`src/rtl/cla_acc_pkg.sv`:
```
// Shared types and constants for the CLA-based sample accumulator.
package cla_acc_pkg;

  typedef enum logic [1:0] {
    IDLE  = 2'd0,
    ACCUM = 2'd1,
    DONE  = 2'd2
  } acc_state_t;

  localparam int CLA_WIDTH   = 6;
  localparam int COUNT_WIDTH = 8;

endpackage

```
`src/rtl/carry_lookahead_adder_6bit.sv`:
```
// Combinational 6-bit carry-lookahead adder; o_result[6] is the carry-out.
module carry_lookahead_adder_6bit (
  input  logic [5:0] i_add1,
  input  logic [5:0] i_add2,
  output logic [6:0] o_result
);

  logic [5:0] gen;
  logic [5:0] prop;
  logic [6:0] carry;

  assign gen  = i_add1 & i_add2;
  assign prop = i_add1 ^ i_add2;

  // Every carry is flattened from generate/propagate terms, so none waits on a lower carry.
  assign carry[0] = 1'b0;
  assign carry[1] = gen[0];
  assign carry[2] = gen[1] | (prop[1] & gen[0]);
  assign carry[3] = gen[2] | (prop[2] & gen[1]) | (prop[2] & prop[1] & gen[0]);
  assign carry[4] = gen[3] | (prop[3] & gen[2]) | (prop[3] & prop[2] & gen[1])
                  | (prop[3] & prop[2] & prop[1] & gen[0]);
  assign carry[5] = gen[4] | (prop[4] & gen[3]) | (prop[4] & prop[3] & gen[2])
                  | (prop[4] & prop[3] & prop[2] & gen[1])
                  | (prop[4] & prop[3] & prop[2] & prop[1] & gen[0]);
  assign carry[6] = gen[5] | (prop[5] & gen[4]) | (prop[5] & prop[4] & gen[3])
                  | (prop[5] & prop[4] & prop[3] & gen[2])
                  | (prop[5] & prop[4] & prop[3] & prop[2] & gen[1])
                  | (prop[5] & prop[4] & prop[3] & prop[2] & prop[1] & gen[0]);

  assign o_result = {carry[6], prop ^ carry[5:0]};

endmodule

```
`src/rtl/cla_accumulator_6bit.sv`:
```
// Accumulates NUM_SAMPLES 6-bit samples: low slice through the CLA, upper bits as a carry-driven incrementer.
module cla_accumulator_6bit
  import cla_acc_pkg::*;
#(
  parameter int NUM_SAMPLES = 8,
  parameter int ACC_WIDTH   = 12
) (
  input  logic                   i_clk,
  input  logic                   i_rst_n,
  input  logic                   i_start,
  input  logic                   i_valid,
  input  logic [CLA_WIDTH-1:0]   i_data,
  output logic                   o_ready,
  output logic                   o_busy,
  output logic                   o_done,
  output logic [ACC_WIDTH-1:0]   o_sum,
  output logic [COUNT_WIDTH-1:0] o_count,
  output logic                   o_overflow
);

  localparam int UPPER_WIDTH = ACC_WIDTH - CLA_WIDTH;

  acc_state_t state, next_state;

  logic [ACC_WIDTH-1:0]   acc;
  logic [COUNT_WIDTH-1:0] count;
  logic                   overflow;
  logic                   done_q;
  logic [CLA_WIDTH:0]     cla_result;
  logic [UPPER_WIDTH-1:0] upper;
  logic [UPPER_WIDTH-1:0] upper_next;
  logic                   accept;
  logic                   start_go;
  logic                   last_sample;

  carry_lookahead_adder_6bit u_cla (
    .i_add1   (acc[CLA_WIDTH-1:0]),
    .i_add2   (i_data),
    .o_result (cla_result)
  );

  assign upper       = acc[ACC_WIDTH-1:CLA_WIDTH];
  assign upper_next  = upper + UPPER_WIDTH'(cla_result[CLA_WIDTH]);
  assign accept      = (state == ACCUM) && i_valid;
  assign start_go    = i_start && (state != ACCUM);
  assign last_sample = (count == COUNT_WIDTH'(NUM_SAMPLES - 1));

  always_ff @(posedge i_clk or negedge i_rst_n) begin
    if (!i_rst_n) state <= IDLE;
    else          state <= next_state;
  end

  always_comb begin
    next_state = state;
    unique case (state)
      IDLE:    if (i_start) next_state = ACCUM;
      ACCUM:   if (accept && last_sample) next_state = DONE;
      DONE:    if (i_start) next_state = ACCUM;
      default: next_state = IDLE;
    endcase
  end

  // A start from IDLE or DONE clears the run; start during ACCUM never reaches here.
  always_ff @(posedge i_clk or negedge i_rst_n) begin
    if (!i_rst_n) begin
      acc      <= '0;
      count    <= '0;
      overflow <= 1'b0;
      done_q   <= 1'b0;
    end else begin
      done_q <= accept && last_sample;
      if (start_go) begin
        acc      <= '0;
        count    <= '0;
        overflow <= 1'b0;
      end else if (accept) begin
        acc <= {upper_next, cla_result[CLA_WIDTH-1:0]};
        if (count != COUNT_WIDTH'(NUM_SAMPLES)) count <= count + 1'b1;
        if ((&upper) && cla_result[CLA_WIDTH]) overflow <= 1'b1;
      end
    end
  end

  always_comb begin
    o_ready = (state == ACCUM);
    o_busy  = (state == ACCUM);
    o_done  = done_q;
  end

  assign o_sum      = acc;
  assign o_count    = count;
  assign o_overflow = overflow;

endmodule

```
`config.mk`:
```
export PLATFORM = asap7
export DESIGN_NAME = cla_accumulator_6bit
export DESIGN_NICKNAME = d
export VERILOG_FILES = /design/src/rtl/cla_acc_pkg.sv /design/src/rtl/carry_lookahead_adder_6bit.sv /design/src/rtl/cla_accumulator_6bit.sv
export SDC_FILE = /design/constraint.sdc
export NUM_CORES = 1
export LEC_CHECK = 0
export BUFFER_PORTS_ARGS = -buffer_cell BUFx2_ASAP7_75t_R
export CORE_MARGIN = 1
export CORE_UTILIZATION = 40
export CORNER = TC
export CTS_BUF_LIST = BUFx2_ASAP7_75t_R
export DETAILED_ROUTE_END_ITERATION = 8
export SYNTH_ARGS = -nofsm -noshare
export SYNTH_HDL_FRONTEND = slang
export SYNTH_HIERARCHICAL = 1
export SYNTH_MINIMUM_KEEP_SIZE = 0
export SYNTH_SLANG_ARGS = --single-unit
```
`constraint.sdc`:
```
# times in ps, capacitances in fF
create_clock -name i_clk -period 490 [get_ports i_clk]
set_input_delay 24.5 -clock i_clk [delete_from_list [all_inputs] [get_ports i_clk]]
set_output_delay 24.5 -clock i_clk [all_outputs]
set_load 0.5 [all_outputs]
```
# ---- Yosys cells after proc, flatten, opt, wreduce, memory -nomap -nowiden
# Cells that the tools add are included.
dict set report totals {
  ram_bits 0
  rom_bits 0
  ff_bits 24
  n_memories 0
  latch_bits 0
  input_bits 10
}
dict set report classes {
  bitwise 43
  n_addsub 2
  n_mul 0
  n_shift 0
  eq_ne 7
  reduce_logical 13
  n_mux 11
  div 0
  magnitude_cmp 0
}
# operator count
set op_table {}
lappend op_table {{$and 1x1->1} 25}
lappend op_table {{$mux 12} 2}
lappend op_table {{$mux 8} 3}
lappend op_table {{$or 1x1->1} 15}
lappend op_table {{$xor 6x6->6} 2}
lappend op_table {{$add 8x1->8 const B} 1}
lappend op_table {{$eq 8x3->1 const B} 1}
lappend op_table {{$ne 8x4->1 const B} 1}
lappend op_table {{$add 6x1->6} 1}
lappend op_table {{$and 6x6->6} 1}
lappend op_table {{$ne 2x1->1 const B} 3}
lappend op_table {{$reduce_and 2->1} 3}
lappend op_table {{$reduce_and 6->1} 1}
lappend op_table {{$reduce_bool 2->1} 3}
lappend op_table {{$logic_and 1x1->1} 4}
lappend op_table {{$mux 2} 2}
lappend op_table {{$pmux 2 s2} 1}
lappend op_table {{$mux 1} 3}
lappend op_table {{$eq 2x1->1 const B} 1}
lappend op_table {{$eq 2x2->1 const B} 1}
lappend op_table {{$logic_not 2->1} 1}
lappend op_table {{$reduce_or 2->1} 1}

# ---- Logic depth before layout (Yosys ltp)
# Gate-level depths: netlist of run 1.
dict set report logic_depth {
  ltp_word 11
  mapped_depth 12
  depth_no_buf 12
}

# ---- Cells and area by module
# The synthesis of run 1 kept the hierarchy.
# mod area_per_inst_um2 cells_per_inst instances
set modules_own_cells {}
lappend modules_own_cells {cla_accumulator_6bit 17.102 118 1}
lappend modules_own_cells {carry_lookahead_adder_6bit 2.683 22 1}

# ---- Least setup slack after synthesis of run 1
# No wires, ideal clock.
dict set report synth_path {
  path_kind {reg-to-reg}
  startpoint {register acc[0], in the netlist o_sum[0]}
  endpoint {register acc[10], in the netlist o_sum[10]}
  t_arrival_ps 347.4
  stages_incl_launch_ff 13
  setup_slack_ps 123.9
  path_cell_list {DFFASRHQNx1 > INVx1 > AND2x2 > FAx1 > INVx1 > MAJx2 > AO21x2 > MAJx2 > INVx1 > OR4x1 > OR3x1 > XNOR2x2 > AND2x2}
}
dict set report synth_via {
  elab_chain_cells 6
}
# item line_no
set synth_lines {}
lappend synth_lines {{start: declaration} cla_accumulator_6bit.sv:25} ;# logic [ACC_WIDTH-1:0] acc;
lappend synth_lines {{start signal: assignment} cla_accumulator_6bit.sv:77} ;# acc <= {upper_next, cla_result[CLA_WIDTH-1:0]};
lappend synth_lines {{$and 6x6->6} carry_lookahead_adder_6bit.sv:12} ;# assign gen = i_add1 & i_add2;
lappend synth_lines {{$and 1x1->1} carry_lookahead_adder_6bit.sv:28} ;# | (prop[5] & prop[4] & prop[3] & prop[2] & prop[1] & gen[0]);
lappend synth_lines {{$or 1x1->1} carry_lookahead_adder_6bit.sv:28}
lappend synth_lines {{via cla_result[6]} cla_accumulator_6bit.sv:29} ;# logic [CLA_WIDTH:0] cla_result;
lappend synth_lines {{$add 6x1->6} cla_accumulator_6bit.sv:43} ;# assign upper_next = upper + UPPER_WIDTH'(cla_result[CLA_WIDTH]);
lappend synth_lines {{$mux 12} cla_accumulator_6bit.sv:76} ;# end else if (accept) begin
lappend synth_lines {{$mux 12} cla_accumulator_6bit.sv:72} ;# if (start_go) begin
# The timed path passes the listed nets, and every way through them passes these cells. The select of a mux whose other input is x is not followed.
# A chain may end at the register's enable or synchronous reset.

# ---- Final worst setup path of run 1
# Same ends and word-level chain as after synthesis.

==> impl_metrics.py, run 1 <==
metrics = {
    "run_status": {
        "status": "finished, final reports clean",
    },
    "worst_setup_path": {
        "crit_required_ps": 526,
        "rrSetupSlack_ps": 104,
        "timing.rr.end": "o_sum[10]",
        "end_kind": "register",
        "crit_arrival_ps": 422,
        "r2r_start": "o_sum[0]",
        "cp_max_fo": 4,
        "path_class": "reg -> reg",
        "worstSetupStartpointType": "register",
        "reg2reg_depth": 12,
    },
    "floorplanning": {
        "boundaryPins": 34,
        "start_util_pct": 42.1,
        "num_rows": 25,
        "core_region_area_um2": 47.0,
        "die_h_um": 9.03,
        "die_area_um2": 81.6,
        "die_w_um": 9.03,
    },
    "place": {
        "gp_congestion": 0.536,
        "port_buffers": 33,
        "dp_slack_ps": 110,
        "hpwl_um": 288,
        "placed_area_um2": 24.4,
    },
    "sta": {
        "setup_violations": 0,
        "rsz0062_at_grt": "no",
        "clock_skew_ps": 5.51,
        "finalCriticalPeriod_ps": 386,
        "max_freq_mhz": 2590,
        "hold_viol": 0,
        "worstMarginPinSlew_ps": 102,
        "setup_slack_ps": 104,
        "tns_ps": 0,
        "relSlewSlack_pct": 68.3,
        "fin_crit_sh_pct": 78.8,
        "slew_violations": 0,
    },
    "power_and_ir_drop": {
        "p_per_area_mw_per_mm2": 9800,
        "power_w": 0.000245,
        "power_leakage_nw": 16.8,
        "ir_worst_vdd_uv": 1910,
    },
    "final_layout": {
        "multi_input_area_um2": 8.89,
        "design_area_um2": 25.0,
        "drive_gt1_share_pct": 36.6,
        "seqCellArea_um2": 9.10,
        "utilization_pct": 53.2,
        "diodes": 0,
        "syn_to_final_growth_pct": 26.4,
        "fillers": 265,
        "layout.nets": 215,
    },
    "cts": {
        "hold_buffers": 5,
        "cts-buffers-inserted": 3,
        "htree_levels": 1,
        "cts_sinks": 24,
        "cts_tree": "built",
        "cts_root_buffer": "BUFx2",
        "postCtsSetupRepairBufs": 0,
        "ctsResizeCount": 0,
        "path_clk_slew_ps": 39,
        "clk_latency_ps": 50,
        "clockBufferDepth": 2,
    },
    "detailed_routing": {
        "wl_m3_um": 180,
        "viasPerCell": 5.90,
        "drtPass1Iterations": 2,
        "wl_m4_um": 30,
        "ant_nets": 0,
        "drt_iter0_markers": 58,
        "route.detailed.drc": 0,
        "vias": 1487,
        "wl_um": 379,
        "routedWlPerCell_um": 1.50,
        "wl_m2_um": 147,
    },
    "synthesis": {
        "yosysSeqAreaShare_pct": 46.0,
        "yosysWarningCount": 33,
        "postSynth.asyncResetShare_pct": 100,
        "synth-seq-cells": 24,
        "yosys-top-cells-area": "DFFASRHQNx1 46%, INVx1 7.1%, XNOR2x2 5.7%",
        "syn_inst": 140,
        "synth_largest_area_cell": "DFFASRHQNx1",
        "syn_area_per_cell_um2": 0.141,
        "synth_commonest_cells": "32 x INVx1, 24 x DFFASRHQNx1, 9 x OAI21x1",
        "ys_types": 32,
        "syn_area_um2": 19.8,
        "synth_top_area_share_pct": 46.0,
        "yosysMostFrequentCell": "INVx1",
        "synth-main-ff-cell": "DFFASRHQNx1",
    },
    "min_path": {
        "worstHoldStart": "i_valid",
        "min_path_cells": 2,
        "hold_path_class": "in -> reg",
        "min_to": "o_sum[3]",
    },
    "global_routing": {
        "grt_remaining_overflow": 0,
        "grt_pass1_wl_um": 610,
        "grt_usage_pct": 6.03,
        "grt_max_degree": 16,
        "grt_pass1_vias": 1376,
    },
    "flow_run": {
        "cap_viol_max_count": 0,
    },
}
[cell usage in the layout (no fill, tap or decap), types with 2 or more instances in the layout]
cell	count
NOR2x1	2
OAI21x1	9
TIEHIx1	24
FAx1	2
XNOR2x2	7
OR4x1	2
OA211x2	6
MAJx2	3
OR5x1	2
OA21x2	3
DFFASRHQNx1	24
OR2x2	2
AO32x1	6
BUFx2	41
AND2x2	5
AO21x1	4
INVx1	32
INVx2	2
OR3x1	7
NAND2x1	2
AND3x1	7
[registers in the layout (all words and copies together), names as in the netlist]
name and cells:
o_count 8, o_done 1, o_overflow 1, o_sum 12, state 2
[worst max path at each step]
stage              from   endpoint  slack (ps)
4_1_cts        o_sum[0]  o_sum[10]         104
5_1_grt        o_sum[0]  o_sum[10]          91
6_report       o_sum[0]  o_sum[10]         104
3_3_place_gp   o_sum[0]  o_sum[10]         116
2_1_floorplan  o_sum[0]  o_sum[10]         124
3_5_place_dp   o_sum[0]  o_sum[10]         110
[cells by family (layout without fill, tap and decap cells)]
kind of cell	count (synthesis)	after routing	synth area share, %
buffers and inverters	36	75	8.84
AOI/OAI and AO/OA	31	31	17.5
other	1	24	0.221
xor gates and xnor gates	9	9	7.37
DFF	24	24	46.0
adders and majority gates	5	5	4.05
and+or+nand+nor	34	34	16.1
[final cells by class]
class,instances,share of cell area (%)
Clock inverter,1,0.233
Clock buffer,3,0.875
Multi-Input combinational cell,79,35.6
Inverter,33,5.83
Sequential cell,24,36.4
Tie cell,24,4.20
Timing Repair Buffer,38,11.1
Tap cell,50,5.83
[metrics by stage]
step,cells,hold WS (ps)
finish,252,5.37
global route,252,1.37
CTS,252,3.70
detailed placement,243,45.0
global placement,243,45.0
floorplan,163,3.34
[layer usage]
layer  GRT usage, %  up-vias  part of all wire, %
M1                -      563                    -
M2             13.3      820                   39
M3             11.7       81                   47
M4             1.98       23                  7.9
M5             2.67        0                  5.3
M6                0        0                    0
M7                0        -                    0
[critical path, cell delays in order (launching register included)]
cell	delay [ps]
DFFASRHQNx1	62
INVx1	20
AND2x2	25
FAx1	26
INVx1	18
MAJx2	27
AO21x2	25
MAJx2	26
INVx1	13
OR4x1	38
OR3x1	39
XNOR2x2	32
AND2x2	19
[power breakdown]
group          total (W)  switching, W  internal, W
sequential     0.0000857     0.0000154    0.0000703
clock          0.0000244     0.0000175   0.00000693
combinational   0.000135     0.0000640    0.0000709
Note: power is estimated with default switching activity, not from simulation.
==> inputs of run 2 (changes only) <==
ABC_AREA = 1   (was unset)
clock period = 325 ps   (was 490 ps; I/O delays follow)
==> impl_metrics.py, run 2 <==
metrics = {
    "place": {
        "dp_slack_ps": -18.1,
        "gp_congestion": 0.530,
        "port_buffers": 33,
        "hpwl_um": 327,
    },
    "worst_setup_path": {
        "path_class": "reg -> reg",
        "cpMostUsedCell": "NOR2x1",
        "worstSetupStartpointType": "register",
        "crit_slowest_cell": "DFFASRHQNx1",
        "crit_path_start": "o_sum[0]",
        "crit_required_ps": 361,
        "crit_chain": "INVx2 -> AND2x4 -> FAx1 -> INVx1 -> NAND3x2 -> NAND2x2 -> NAND2x1 -> AOI21x1 -> INVx1 -> NOR2x1 -> AND3x4 -> NAND2x2 -> NOR2x1 -> NOR2x1",
        "reg2reg_depth": 14,
        "rrSetupSlack_ps": -6,
        "cp_max_fo": 3,
        "cp_slowest_stage_delay_ps": 67,
        "worstSetupEndpoint": "o_sum[9]",
        "r2r_start": "o_sum[0]",
        "timing.rr.end": "o_sum[9]",
        "crit_arrival_ps": 367,
        "end_kind": "register",
    },
    "synthesis": {
        "synth-main-ff-cell": "DFFASRHQNx1",
        "synth_top_area_share_pct": 37.8,
        "syn_area_per_cell_um2": 0.132,
        "synth_largest_area_cell": "DFFASRHQNx1",
        "syn_area_um2": 24.1,
        "yosysMostFrequentCell": "INVx1",
        "yosysWarningCount": 33,
        "ys_types": 27,
        "synth-seq-cells": 24,
        "postSynth.asyncResetShare_pct": 100,
        "syn_inst": 182,
        "yosysSeqAreaShare_pct": 37.8,
        "yosys-top-cells-area": "DFFASRHQNx1 38%, NAND2x1 9.8%, NOR2x1 7.3%",
        "synth_commonest_cells": "33 x INVx1, 27 x NAND2x1, 24 x DFFASRHQNx1",
    },
    "floorplanning": {
        "die_area_um2": 95.2,
        "boundaryPins": 34,
        "start_util_pct": 41.2,
        "die_w_um": 9.76,
        "core_region_area_um2": 58.4,
        "num_rows": 28,
        "die_h_um": 9.76,
    },
    "sta": {
        "slew_violations": 0,
        "fin_crit_sh_pct": 102,
        "clock_skew_ps": 5.45,
        "max_freq_mhz": 3020,
        "finalCriticalPeriod_ps": 331,
        "worstMarginPinSlew_ps": 108,
        "setup_slack_ps": -6.16,
        "tns_ps": -13.2,
        "rsz0062_at_grt": "yes",
        "hold_viol": 0,
        "setup_violations": 3,
        "relSlewSlack_pct": 66.4,
        "holdWs_ps": 2.29,
    },
    "detailed_routing": {
        "drt_iter0_markers": 31,
        "drtPass1Iterations": 2,
        "wl_um": 410,
        "route.detailed.drc": 0,
        "viasPerCell": 5.45,
        "ant_nets": 0,
        "vias": 1679,
        "routedWlPerCell_um": 1.33,
    },
    "cts": {
        "cts_tree": "built",
        "cts-buffers-inserted": 3,
        "clockBufferDepth": 2,
        "cts_root_buffer": "BUFx2",
        "clk_latency_ps": 51,
        "htree_levels": 1,
        "path_clk_slew_ps": 44,
        "cts_sinks": 24,
    },
    "final_layout": {
        "layout.nets": 265,
        "diodes": 0,
        "largest_reg_flops": 12,
        "drive_gt1_share_pct": 30.2,
        "layout_common_cells": "40 x BUFx2, 32 x INVx1, 25 x NAND2x1, 24 x DFFASRHQNx1, 24 x TIEHIx1",
        "syn_to_final_growth_pct": 26.5,
        "final_common_cell": "BUFx2",
        "utilization_pct": 52.1,
    },
    "global_routing": {
        "grt_pass1_wl_um": 719,
        "grt_usage_pct": 5.60,
        "grt_pass1_vias": 1680,
        "grt_max_degree": 25,
        "grt_remaining_overflow": 0,
    },
    "flow_run": {
        "cap_viol_max_count": 0,
    },
    "run_status": {
        "status": "finished with violations",
        "failed_checks": "negative setup slack",
    },
    "power_and_ir_drop": {
        "power_leakage_nw": 21.2,
        "p_per_area_mw_per_mm2": 16400,
        "ir_worst_vdd_uv": 2820,
    },
    "min_path": {
        "hold_path_class": "in -> reg",
    },
}
run 2: logic make-up (layout without fill, tap and decap cells):
logic type               count (synthesis)  in the layout  synth area share (%)
buffers and inverters                   41             88                  9.09
adder cells (fa/ha/maj)                  3              3                  2.24
flip-flops                              24             24                  37.8
AO/OA/AOI/OAI                           37             37                  17.2
XOR/XNOR                                 8              8                  5.51
other                                    1             24                 0.182
AND/OR/NAND/NOR                         68             68                  28.0
run 2: cell type report:
type                       count  area, um^2
clock buffer                   3       0.219
clock inverter                 1      0.0729
fill                         365        27.9
inverter                      36        1.68
multi-input combinational    116        13.0
sequential                    24        9.10
tap                           56        1.63
tie                           24        1.05
timing repair buffer          48        3.66
run 2: power breakdown:
group	leakage [nW]	internal (W)	switching, W
logic	17.1	0.000143	0.000177
registers	3.82	0.000116	0.0000255
clock network	0.281	0.0000109	0.0000282
total	21.2	0.000270	0.000230
run 2: timing repair:
action	4_1_cts	5_1_grt
hold buffers	4	0
hold endpoints to repair	33	0
gates resized for setup	1	4
setup endpoints to repair	7	7
pin swaps	3	6
setup buffers	2	1
run 2: metal layers:
layer / wire length [um] / global-route usage (%) / vias to the layer above
M7: 0 / 0 / -
M6: 0 / 0 / 0
M5: 13 / 1.80 / 0
M4: 23 / 1.39 / 20
M3: 199 / 11.4 / 61
M2: 173 / 12.6 / 924
M1: - / - / 674
run 2: how the worst min path moves through the flow:
stage	startpoint	to	slack (ps)	depth (start not counted)
6_report	i_start	state[0]	2	4
5_1_grt	i_start	state[0]	1	4
4_1_cts	i_start	state[0]	2	4
3_5_place_dp	i_rst_n	o_count[0]	38	1
3_3_place_gp	i_rst_n	o_count[0]	37	1
2_1_floorplan	i_rst_n	o_count[0]	-5	0
run 2: metrics by stage:
stage	total power, W	std cells	area, um^2
2_1_floorplan	0.000387	205	25.1
3_3_place_gp	0.000453	297	29.3
3_5_place_dp	0.000456	297	29.3
4_1_cts	0.000501	307	30.1
5_1_grt	0.000524	308	30.4
6_report	0.000500	308	30.4
run 2: worst max-delay path, delay by kind of cell, from the launching register on:
| kind | cells | cell delay, ps |
|---|---|---|
| compound gates | 1 | 13 |
| simple gates | 9 | 164 |
| fa+ha+maj | 1 | 25 |
| flops | 1 | 67 |
| buf+inv | 3 | 46 |
